$ cat src/rtl/csr_access_unit.sv
// Zicsr initiator: probes a CSR with a non-modifying read, then issues an
// optional set/clear write and returns the old value to the pipeline.
module csr_access_unit #(
  parameter bit RO_CHECK = 1'b1
) (
  input  logic        clk_i,
  input  logic        rst_i,
  input  logic        req_valid_i,
  output logic        req_ready_o,
  input  logic [1:0]  req_op_i,
  input  logic [11:0] req_addr_i,
  input  logic [31:0] req_wdata_i,
  input  logic        req_nowr_i,
  output logic        rsp_valid_o,
  input  logic        rsp_ready_i,
  output logic [31:0] rsp_rdata_o,
  output logic        rsp_illegal_o,
  output logic        csr_en_o,
  output logic [11:0] csr_addr_o,
  output logic [31:0] csr_set_o,
  output logic [31:0] csr_clear_o,
  input  logic        csr_ack_i,
  input  logic [31:0] csr_value_i
);

  typedef enum logic [1:0] {IDLE, READ, WRITE, RESP} state_t;

  localparam logic [1:0] OP_RW = 2'b01;
  localparam logic [1:0] OP_RS = 2'b10;

  state_t      state, state_d;
  logic [1:0]  op_q, op_d;
  logic [11:0] addr_q, addr_d;
  logic [31:0] wdata_q, wdata_d;
  logic        nowr_q, nowr_d;
  logic [31:0] rdata_q, rdata_d;
  logic        illegal_q, illegal_d;
  logic        en_q, en_d;
  logic [11:0] bus_addr_q, bus_addr_d;
  logic [31:0] set_q, set_d;
  logic [31:0] clear_q, clear_d;
  logic        wr_req;
  logic        bad;

  assign wr_req = (op_q == OP_RW) || !nowr_q;
  assign bad    = !csr_ack_i ||
                  (RO_CHECK && (addr_q[11:10] == 2'b11) && wr_req);

  always_comb begin
    state_d    = state;
    op_d       = op_q;
    addr_d     = addr_q;
    wdata_d    = wdata_q;
    nowr_d     = nowr_q;
    rdata_d    = rdata_q;
    illegal_d  = illegal_q;
    en_d       = 1'b0;
    bus_addr_d = bus_addr_q;
    set_d      = '0;
    clear_d    = '0;
    unique case (state)
      IDLE: begin
        if (req_valid_i) begin
          op_d    = req_op_i;
          addr_d  = req_addr_i;
          wdata_d = req_wdata_i;
          nowr_d  = req_nowr_i;
          if (req_op_i == 2'b00) begin
            illegal_d = 1'b1;
            rdata_d   = '0;
            state_d   = RESP;
          end else begin
            en_d       = 1'b1;
            bus_addr_d = req_addr_i;
            state_d    = READ;
          end
        end
      end
      READ: begin
        if (bad) begin
          illegal_d = 1'b1;
          rdata_d   = '0;
          state_d   = RESP;
        end else begin
          illegal_d = 1'b0;
          rdata_d   = csr_value_i;
          if (wr_req) begin
            // registered so the write strobe appears cleanly in WRITE
            en_d    = 1'b1;
            state_d = WRITE;
            unique case (op_q)
              OP_RW: begin
                set_d   = wdata_q;
                clear_d = ~wdata_q;
              end
              OP_RS: set_d = wdata_q;
              default: clear_d = wdata_q;
            endcase
          end else begin
            state_d = RESP;
          end
        end
      end
      WRITE: state_d = RESP;
      RESP: begin
        if (rsp_ready_i) state_d = IDLE;
      end
      default: state_d = IDLE;
    endcase
  end

  always_ff @(posedge clk_i) begin
    if (rst_i) begin
      state      <= IDLE;
      op_q       <= '0;
      addr_q     <= '0;
      wdata_q    <= '0;
      nowr_q     <= 1'b0;
      rdata_q    <= '0;
      illegal_q  <= 1'b0;
      en_q       <= 1'b0;
      bus_addr_q <= '0;
      set_q      <= '0;
      clear_q    <= '0;
    end else begin
      state      <= state_d;
      op_q       <= op_d;
      addr_q     <= addr_d;
      wdata_q    <= wdata_d;
      nowr_q     <= nowr_d;
      rdata_q    <= rdata_d;
      illegal_q  <= illegal_d;
      en_q       <= en_d;
      bus_addr_q <= bus_addr_d;
      set_q      <= set_d;
      clear_q    <= clear_d;
    end
  end

  assign req_ready_o   = (state == IDLE);
  assign rsp_valid_o   = (state == RESP);
  assign rsp_rdata_o   = rdata_q;
  assign rsp_illegal_o = illegal_q;
  assign csr_en_o      = en_q;
  assign csr_addr_o    = bus_addr_q;
  assign csr_set_o     = set_q;
  assign csr_clear_o   = clear_q;

endmodule

$ cat config.mk
export PLATFORM = asap7
export DESIGN_NAME = csr_access_unit
export DESIGN_NICKNAME = d
export VERILOG_FILES = /design/src/rtl/csr_access_unit.sv
export SDC_FILE = /design/constraint.sdc
export NUM_CORES = 1
export LEC_CHECK = 0
export BUFFER_PORTS_ARGS = -buffer_cell BUFx3_ASAP7_75t_R
export CAP_MARGIN = 0
export CORE_MARGIN = 1
export CORE_UTILIZATION = 40
export CORNER = BC
export DETAILED_ROUTE_END_ITERATION = 8
export PLACE_DENSITY = 0.69
export SLEW_MARGIN = 20
export SYNTH_ARGS = -nofsm -noshare
export SYNTH_HDL_FRONTEND = slang
export SYNTH_SLANG_ARGS = --single-unit
$ cat constraint.sdc
# times in ps, capacitances in fF
create_clock -name clk_i -period 155 [get_ports clk_i]
set_input_delay 23.25 -clock clk_i [delete_from_list [all_inputs] [get_ports clk_i]]
set_output_delay 23.25 -clock clk_i [all_outputs]
set_load 0.5 [all_outputs]
Word-level counts from Yosys, hierarchy flattened
Cells that the tools add are included.
{ "word_totals": {"reg_bits": 159, "latch_bits": 0, "ram_bits": 0, "romBits": 0, "in_bits": 84, "out_inout_bits": 112, "memories": 0} }
{ "classes": {"n_addsub": 0, "mul": 0, "n_div": 0, "magnitude_cmp": 0, "eq_ne": 9, "shifts": 0, "mux": 20, "n_bitwise": 5, "n_reduce_logical": 15} }
{ "op_table": {"columns": ["operator", "count"], "rows": [
  ["one-hot mux 32 bit (2 select lines)", 2],
  ["2-to-1 mux 32 bit", 3],
  ["inverter 32 bit", 1],
  ["2-to-1 mux 1 bit", 9],
  ["== test 2 bit, second input constant", 4],
  ["one-hot mux 2 bit (4 select lines)", 1],
  ["2-to-1 mux 2 bit", 3],
  ["AND reduction 3 bit", 2],
  ["OR reduction 5 bit", 1],
  ["== test 2 x 1 -> 1 bit, second input constant", 2],
  ["zero test 2 bit", 2],
  ["!= test 2 x 1 -> 1 bit, second input constant", 2],
  ["inverter 1 bit", 4],
  ["one-hot mux 1 bit (2 select lines)", 2],
  ["AND reduction 2 bit", 2],
  ["OR reduction 4 bit", 1],
  ["zero test 1 bit", 2],
  ["logical OR 1 bit", 2],
  ["!= test 2 bit, second input constant", 1],
  ["nonzero test 2 bit", 1],
  ["OR reduction 2 bit", 1],
  ["logical AND 1 bit", 1]
]} }

Longest topological paths before layout
Gate-level depths: netlist of the first run.
{ "logic_depth": {"word_depth": 6, "mapped_depth": 6, "depth_no_buf": 4} }

Least setup slack after synthesis of the first run
Ideal clock, no wire load.
{ "synth_path": {"kind": "reg2reg", "startpoint": "register state[1]", "endpoint": "register rdata_q[0], in the netlist rsp_rdata_o[0]", "setup_ps": 15.2, "arrival_time_ps": 158.9, "path_slack_ps": -19.1, "path_stages_with_launch": 7, "path_buffers": 3, "period_less_slack_ps": 174.1, "path_cell_list": "DFFHQNx1 AND2x4 AOI22x1 BUFx6f BUFx6f BUFx3 OA211x2"} }
{ "synth_via": {"elab_chain_cells": 3} }
{ "synth_lines": {"columns": ["element", "line_no", "source"], "rows": [
  ["start, declared", "31", "state_t state, state_d;"],
  ["start signal, assigned", "126", "state <= state_d;"],
  ["zero test 2 bit or == test 2 x 1 -> 1 bit (tied branches)", "61", "unique case (state)"],
  ["!= test 2 x 1 -> 1 bit (no line), or another cell as far along", null, null],
  ["AND reduction 3 bit (no line)", null, null],
  ["end signal, assigned", "131", "rdata_q <= rdata_d;"],
  ["end, declared", "36", "logic [31:0] rdata_q, rdata_d;"]
]} }
Parallel ways exist; a longest one is shown, timed or not.
A chain may end at the register's enable or synchronous reset.

Worst setup path after layout of the first run
{ "layout_path": {"startpoint": "register state[1]", "endpoint": "register wdata_q[15]"} }
{ "layout_via": {"elab_chain_cells": 2} }
{ "layout_lines": {"columns": ["element", "line_no", "source"], "rows": [
  ["zero test 2 bit", "61", null],
  ["AND reduction 2 bit (no line)", null, null],
  ["end signal, assigned", "129", "wdata_q <= wdata_d;"],
  ["end, declared", "34", "logic [31:0] wdata_q, wdata_d;"]
]} }
No other way between the ends.

==> impl_metrics.yaml, run 1 <==
sta:
  fin_setup_tns_ps: -3412
  grt_setup_unrepaired: "yes"
  report.final.slew_viol_count: 0
  layout_setup_ws_ps: -32.5
  fin_crit_ps: 187
  timing.final.crit_share: 1.21
  worst_pin_slew_ps: 63.7
  hold_violations: 0
  max_slew_margin: 0.801
  finalClockSkew_ps: 4.76
  max_freq_ghz: 5.33
  setup_viol: 150
floorplanning:
  die_w_um: 17.5
  die_h_um: 17.5
  std_cell_rows: 57
  ios: 196
  fp.coreArea_um2: 239
  start_util: 0.404
  dieArea_um2: 307
cts:
  htree_levels: 4
  cts_tree: "built"
  insertion_delay_ps: 64
  numCtsBuffers: 17
  path_clk_slew_ps: 15
  root_buffer: "BUFx4"
  clock_path_buffers: 2
  clkSinkCount: 149
logic_synthesis:
  syn_nets: 798
  ys_ff_latch: 149
  synthTopCellsByCount: "DFFHQNx1, INVx1, OA211x2"
  synth.distinct_cells: 26
  synth.top_cells.by_area: "DFFHQNx1, OA211x2, NAND2x1"
  syn_inst: 714
  avgSynthCellArea_um2: 0.135
  netlist.area_leader.share: 0.451
  yosysSeqAreaShare: 0.451
  yosys.area.top_type: "DFFHQNx1"
  synth_area_um2: 96.4
  ys_dominant_reg_cell: "DFFHQNx1"
  yosys_warnings: 1
  yosysMostFrequentCell: "DFFHQNx1"
  ys_async_sr_fraction: 0
setup_path:
  cp_slowest_stage_delay_ps: 45
  cp_common_cell: "BUFx6f"
  cp_max_fo: 6
  critical_path.slowest_cell: "DFFHQNx2"
  cp_cell_sequence: "BUFx6f -> BUFx3 -> BUFx6f -> NAND3x2 -> BUFx6f -> BUFx24 -> NAND2x1 -> OA211x2"
  crit_required_ps: 214
  cp-end-kind: "flip-flop"
  critPathKind: "reg -> reg"
  worstPathArrival_ps: 247
  start_kind: "flip-flop"
power_and_ir_drop:
  p_seq_frac: 0.362
  switchingPower_uw: 1400
  p_leak_uw: 0.0966
  p_clk_frac: 0.339
  p_int_uw: 3470
  p_per_area_nw_per_um2: 34700
  p_comb_frac: 0.299
  peakVddDrop_v: 0.0103
  p_sw_frac: 0.287
detailed_routing:
  wirelength_mm: 2.32
  wl_m2_um: 849
  routed_wire_length_per_instance_um: 1.93
  vias: 7592
  routed-wl-m4_um: 275
  ant_nets: 0
  remaining_drc_errors: 0
  firstDrtPassIters: 6
  drt_iter0_drc: 207
  top_layer_used: "M5"
  m3WireLength_mm: 1.09
  avgViaCountPerCell: 6.33
global_route:
  grt_pass1_wl_mm: 3.55
  first_global_vias: 7312
  grt_start_max_net_pins: 34
  track_usage: 0.0893
  grt_overflow: 0
placement:
  post-place-ws_ps: -11.8
  port_buffers: 195
  gp_congestion: 0.552
  place.detailed.hpwl_mm: 1.46
final_layout:
  drive_gt1_frac: 0.563
  fill_cells: 1163
  num_antenna_cells: 0
  syn2layout_area_growth_pct: 45.5
  nNetsFinal: 1157
hold_path:
  hp-class: "in -> reg"
status:
  failed_checks: "negative setup slack"
  status: "complete, but fails checks"
run:
  drv_cap: 0
## worst paths after layout
path | cells past startpoint | slack [ps] | end | start
min | 4 | 3 | wdata_q[20] | req_wdata_i[20]
max reg2reg | 8 | -32 | wdata_q[15] | state[1]
max | 8 | -32 | wdata_q[15] | state[1]
min reg2reg | 1 | 42 | csr_set_o[11] | wdata_q[11]
## worst max-delay path, delay by kind of cell, from the launching register on
family,cells,cell delay (ps)
AND/OR/NAND/NOR,2,20
buffers and inverters,5,85
flip-flops,1,45
AO/OA/AOI/OAI,1,27
## cells by family after synthesis
logic type	Yosys count	synth area share
AO/OA/AOI/OAI	189	0.233
flip-flops	149	0.451
XOR/XNOR	32	0.0532
buffers and inverters	183	0.109
AND/OR/NAND/NOR	161	0.154
## flip-flops by register name (all words and copies together) (netlist names)
register	count
addr_q	2
csr_addr_o	12
csr_clear_o	32
csr_en_o	1
csr_set_o	32
nowr_q	1
op_q	2
rsp_illegal_o	1
rsp_rdata_o	32
state	2
wdata_q	32
## cells in the final DEF, fill, tap and decap left out, types with 4 or more instances in the layout
cell	n
INVx1	115
INVx5	4
NAND2x1	70
DFFHQNx2	4
OA211x2	82
XOR2x2	32
BUFx12f	7
OA21x2	33
DFFHQNx1	145
AOI21x1	35
BUFx2	125
NOR2x2	11
BUFx24	4
OR3x1	45
NOR2x1	24
BUFx6f	44
BUFx3	223
BUFx10	16
AO221x1	32
## area by class of cell
type / instances / area (um^2) / share of cell area
clock buffers: 20 / 4.68 / 0.0334
well taps: 114 / 3.32 / 0.0237
multi-input cells: 382 / 42.7 / 0.304
inverters: 118 / 5.21 / 0.0371
flip-flops and latches: 149 / 43.5 / 0.310
clock inverters: 12 / 2.41 / 0.0171
repair buffers: 405 / 38.5 / 0.274
## through the flow
step | std cells | util | cell area [um^2] | hold slack [ps] | power [uW]
floorplan | 714 | - | 97.0 | 19.3 | 2710
global placement | 1008 | 0.493 | 118 | 43.0 | 2990
detailed placement | 1008 | 0.493 | 118 | 43.1 | 3000
CTS | 1184 | 0.577 | 138 | 1.06 | 4790
global route | 1200 | 0.588 | 140 | -0.315 | 4990
finish | 1200 | 0.588 | 140 | 2.91 | 4870
## power groups by stage
| stage | clock (uW) | sequential (uW) | combinational, uW |
|---|---|---|---|
| 2_1_floorplan | 0 | 1800 | 914 |
| 3_3_place_gp | 0 | 1810 | 1180 |
| 3_5_place_dp | 0 | 1810 | 1190 |
| 4_1_cts | 1660 | 1760 | 1370 |
| 5_1_grt | 1710 | 1770 | 1510 |
| 6_report | 1650 | 1760 | 1460 |
## layer usage
layer / GRT usage / vias to the layer above
M7: 0 / -
M2: 0.191 / 3873
M3: 0.175 / 521
M5: 0.0305 / 0
M1: - / 3079
M6: 0 / 0
M4: 0.0413 / 119
## what timing repair did
action | CTS | global route
resized for setup | 42 | 30
setup buffers | 9 | 6
hold buffers | 122 | 3
endpoints found under the hold margin | 84 | 3
endpoints found under the setup margin | 145 | 150
pin swaps | 2 | 9
gates cloned | 13 | 8
Note: power is estimated with default switching activity, not from simulation.
==> run 2: changes to the inputs <==
--- a/config.mk
+++ b/config.mk
@@ -11,6 +11,7 @@
 export CORE_UTILIZATION = 40
 export CORNER = BC
 export DETAILED_ROUTE_END_ITERATION = 8
+export HOLD_SLACK_MARGIN = 8.0
 export PLACE_DENSITY = 0.69
 export SLEW_MARGIN = 20
 export SYNTH_ARGS = -nofsm -noshare
==> impl_metrics.yaml, run 2 (synthesis gave the netlist of run 1 again) <==
floorplanning:
  start_util: 0.404
  die_w_um: 17.5
  fp.coreArea_um2: 239
  dieArea_um2: 307
  ios: 196
  die_h_um: 17.5
  std_cell_rows: 57
global_route:
  grt_pass1_wl_mm: 3.72
  m4_usage: 0.0396
  grt_overflow: 0
  grt_start_max_net_pins: 34
  top_usage_layer: "M2"
  track_usage: 0.0936
  first_global_vias: 7777
  grtUsagem2: 0.198
  m3_usage: 0.189
sta:
  fin_crit_ps: 187
  setup_viol: 150
  hold_violations: 0
  max_slew_margin: 0.808
  layout_setup_ws_ps: -32.3
  max_freq_ghz: 5.34
  finalClockSkew_ps: 5.18
  hold_slack_ps: 13.5
  grt_setup_unrepaired: "yes"
  worst_pin_slew_ps: 61.4
  timing.final.crit_share: 1.21
  report.final.slew_viol_count: 0
cts:
  cts_tree: "built"
  htree_levels: 4
  clkSinkCount: 149
  numCtsBuffers: 17
  insertion_delay_ps: 64
  root_buffer: "BUFx4"
  path_clk_slew_ps: 16
  clock_path_buffers: 2
detailed_routing:
  routed_wire_length_per_instance_um: 1.88
  drt_iter0_drc: 190
  remaining_drc_errors: 0
  avgViaCountPerCell: 6.33
  firstDrtPassIters: 4
  vias: 8089
  wirelength_mm: 2.40
  ant_nets: 0
status:
  status: "complete, but fails checks"
  failed_checks: "negative setup slack"
final_layout:
  nNetsFinal: 1235
  final_common_cell: "BUFx3"
  num_antenna_cells: 0
  fill_cells: 1120
  syn2layout_area_growth_pct: 51.2
  drive_gt1_frac: 0.592
  final_cells: 1278
  final_cell_mix: "BUFx3, BUFx2, DFFHQNx1"
setup_path:
  r2r-end: "wdata_q[15]"
  critical_path.slowest_cell: "DFFHQNx2"
  cp_common_cell: "BUFx6f"
  cp_slowest_stage_delay_ps: 45
  critPathBufInv: 5
  crit_required_ps: 214
  start_kind: "flip-flop"
  worstPathArrival_ps: 247
  timing.rr.start: "state[1]"
  cp_max_fo: 6
  cp-end-kind: "flip-flop"
  critPathKind: "reg -> reg"
  cpLargestDelayFamily: "buffers and inverters"
  r2r_slack_ps: -32
  rr_worst_depth: 8
  cp_cell_sequence: "BUFx6f -> BUFx3 -> BUFx6f -> NAND3x2 -> BUFx6f -> BUFx24 -> NAND2x1 -> OA211x2"
power_and_ir_drop:
  peakVddDrop_v: 0.0108
  p_leak_uw: 0.0996
  p_per_area_nw_per_um2: 33700
placement:
  gp_congestion: 0.552
  place_inst: 1008
  place.detailed.hpwl_mm: 1.46
  port_buffers: 195
  post-place-ws_ps: -11.8
run:
  drv_cap: 0
hold_path:
  hold_end: "wdata_q[7]"
  min_path_cells: 5
  hold_path.startpoint: "req_wdata_i[7]"
  hp-class: "in -> reg"
[run 2: changes by cell type in the layout (fill, tap and decap cells not counted), sizes merged]
cell  before  now
BUF      425  503
[run 2: worst max-delay path by stage]
stage,start,endpoint,slack (ps),cells after the start
finish,state[1],wdata_q[15],-32,8
global route,state[1],req_ready_o,-38,4
CTS,state[1],req_ready_o,-32,4
detailed placement,state[0],csr_set_o[5],-12,4
global placement,state[0],csr_set_o[5],-12,4
floorplan,state[0],nowr_q,-12,5
[run 2: final cells by class]
cell class / instances / area [um^2] / share of cell area
Timing Repair Buffer: 483 / 44.0 / 0.302
Sequential cell: 149 / 43.5 / 0.298
Multi-Input combinational cell: 382 / 42.7 / 0.293
Inverter: 118 / 5.21 / 0.0357
Clock buffer: 20 / 4.68 / 0.0321
Tap cell: 114 / 3.32 / 0.0228
Clock inverter: 12 / 2.41 / 0.0165
[run 2: layer usage]
layer / up-vias / routed length, um
M7: - / 0
M6: 0 / 0
M5: 2 / 102
M4: 111 / 283
M3: 550 / 1170
M2: 4191 / 848
M1: 3235 / -
[run 2: where the power goes]
group	switching, uW	internal [uW]	total, uW
Sequential	104	1660	1760
Clock	715	937	1650
Combinational	590	904	1490
Total	1410	3500	4910
[run 2: repair_timing]
action | in CTS | in global routing
endpoints found under the setup margin | 145 | 150
cloned | 13 | 7
pin swaps | 2 | 9
hold buffers | 204 | 0
resized for setup | 42 | 28
setup buffers | 9 | 6
hold endpoints to repair | 85 | 0
[run 2: through the flow]
stage          total power, uW  setup TNS [ps]  instance area (um^2)   util
6_report                  4910           -3472                   146  0.611
5_1_grt                   5020           -4169                   146  0.611
4_1_cts                   4840           -2389                   143  0.602
3_5_place_dp              3000           -1001                   118  0.493
3_3_place_gp              2990            -994                   118  0.493
2_1_floorplan             2710           -1096                  97.0      -
[run 2: worst min-delay path: stages]
cell     delay (ps)
BUFx2            10
BUFx2            12
BUFx3            11
BUFx2            12
OA211x2          21
==> run 3: changes to the inputs <==
--- a/config.mk
+++ b/config.mk
@@ -6,13 +6,12 @@
 export NUM_CORES = 1
 export LEC_CHECK = 0
 export BUFFER_PORTS_ARGS = -buffer_cell BUFx3_ASAP7_75t_R
-export CAP_MARGIN = 0
 export CORE_MARGIN = 1
 export CORE_UTILIZATION = 40
 export CORNER = BC
 export DETAILED_ROUTE_END_ITERATION = 8
 export HOLD_SLACK_MARGIN = 8.0
-export PLACE_DENSITY = 0.69
+export PLACE_DENSITY = 0.67
 export SLEW_MARGIN = 20
 export SYNTH_ARGS = -nofsm -noshare
 export SYNTH_HDL_FRONTEND = slang
==> impl_metrics.yaml, run 3 (synthesis gave the netlist of run 1 again) <==
setup_path:
  worstPathArrival_ps: 237
  start_kind: "flip-flop"
  r2r_slack_ps: -29
  critPathBufInv: 3
  critPathKind: "reg -> reg"
  cp-end-kind: "flip-flop"
  timing.rr.start: "state[1]"
  r2r-end: "csr_set_o[11]"
  crit_required_ps: 208
  cp_slowest_stage_delay_ps: 49
  rr_worst_depth: 6
  cp_max_fo: 10
  cp_cell_sequence: "BUFx6f -> INVx2 -> OR4x1 -> AO221x2 -> BUFx12f -> NOR2x1"
  cpLargestDelayFamily: "flip-flops"
  critical_path.slowest_cell: "DFFHQNx2"
hold_path:
  min_path_cells: 5
  hp-class: "in -> reg"
  hold_end: "wdata_q[26]"
  hold_path.startpoint: "req_wdata_i[26]"
final_layout:
  drive_gt1_frac: 0.593
  nNetsFinal: 1227
  final_cell_mix: "BUFx3, BUFx2, DFFHQNx1"
  final_util: 0.605
  multi_input_area_um2: 42.9
  num_antenna_cells: 0
  fill_cells: 1158
  syn2layout_area_growth_pct: 49.7
  final_common_cell: "BUFx3"
  seq_area_um2: 43.5
cts:
  insertion_delay_ps: 64
  root_buffer: "BUFx4"
  htree_levels: 4
  cts_tree: "built"
  clock_path_buffers: 2
  numCtsBuffers: 17
  clkSinkCount: 149
  path_clk_slew_ps: 13
floorplanning:
  die_w_um: 17.5
  start_util: 0.404
  fp.coreArea_um2: 239
  std_cell_rows: 57
  ios: 196
  dieArea_um2: 307
  die_h_um: 17.5
sta:
  hold_slack_ps: 14.3
  layout_setup_ws_ps: -29.2
  worst_pin_slew_ps: 47.7
  hold_violations: 0
  grt_setup_unrepaired: "yes"
  report.final.slew_viol_count: 0
  fin_crit_ps: 184
  max_slew_margin: 0.851
  timing.final.crit_share: 1.19
  finalClockSkew_ps: 4.42
  setup_viol: 149
  max_freq_ghz: 5.43
power_and_ir_drop:
  peakVddDrop_v: 0.00968
  p_leak_uw: 0.0974
  p_per_area_nw_per_um2: 33100
placement:
  gp_congestion: 0.558
  port_buffers: 195
  post-place-ws_ps: -22.4
  place.detailed.hpwl_mm: 1.47
detailed_routing:
  avgViaCountPerCell: 6.32
  m3WireLength_mm: 1.16
  drt_iter0_drc: 293
  routed-wl-m4_um: 256
  vias: 8024
  wirelength_mm: 2.36
  routed_wire_length_per_instance_um: 1.86
  ant_nets: 0
  wl_m2_um: 854
  top_layer_used: "M5"
  firstDrtPassIters: 4
  remaining_drc_errors: 0
global_route:
  first_global_vias: 7789
  track_usage: 0.0936
  grt_overflow: 0
  grt_pass1_wl_mm: 3.72
  grt_start_max_net_pins: 42
status:
  status: "complete, but fails checks"
  failed_checks: "negative setup slack"
run:
  drv_cap: 0
[run 3: changes by cell type in the layout (fill, tap and decap cells not counted), sizes merged]
cell | before | now
BUF | 503 | 495
CKINVDC | 5 | 3
INV | 125 | 127
[run 3: stage by stage]
stage | cell area [um^2] | instances | TNS [ps] | total power [uW]
global placement | 117 | 1005 | -1688 | 2970
finish | 144 | 1270 | -2984 | 4770
detailed placement | 117 | 1005 | -1782 | 2980
CTS | 143 | 1265 | -2720 | 4730
floorplan | 97.0 | 714 | -1096 | 2710
global route | 144 | 1270 | -3674 | 4890
[run 3: what timing repair did]
item | 4_1_cts | 5_1_grt
cloned | 16 | 5
endpoints found under the setup margin | 113 | 151
pin swaps | 9 | 11
hold buffers | 203 | 0
hold endpoints to repair | 85 | 0
resized for setup | 64 | 16
setup buffers | 9 | 1
[run 3: report_power, final]
group | switching [uW] | internal, uW | total, uW
combinational | 588 | 898 | 1490
sequential | 106 | 1660 | 1770
clock | 676 | 845 | 1520
total | 1370 | 3400 | 4770
[run 3: per-layer routing]
metal  vias to the layer above  track usage
M2                        4166        0.201
M7                           -            0
M6                           0            0
M4                         111       0.0363
M5                           0       0.0311
M3                         528        0.189
M1                        3219            -
[run 3: area by class of cell]
type | instances | share of cell area
clock inverter | 12 | 0.0132
timing repair buffer | 475 | 0.299
inverter | 118 | 0.0361
clock buffer | 20 | 0.0296
multi-input combinational | 382 | 0.297
tap | 114 | 0.0230
sequential | 149 | 0.301
[run 3: how the worst max path moves through the flow]
stage                   from         endpoint  slack [ps]  depth (start not counted)
floorplan           state[0]           nowr_q         -12                          5
global placement    state[1]   rsp_rdata_o[4]         -21                          5
detailed placement  state[1]  rsp_rdata_o[29]         -22                          5
CTS                 state[1]      req_ready_o         -27                          3
global route        state[1]    csr_set_o[27]         -31                          6
finish              state[1]    csr_set_o[11]         -29                          6
[run 3: tightest hold or removal path: cells and delay by family]
kind | cells | cell delay [ps]
buffers and inverters | 4 | 46
AO/OA/AOI/OAI | 1 | 21
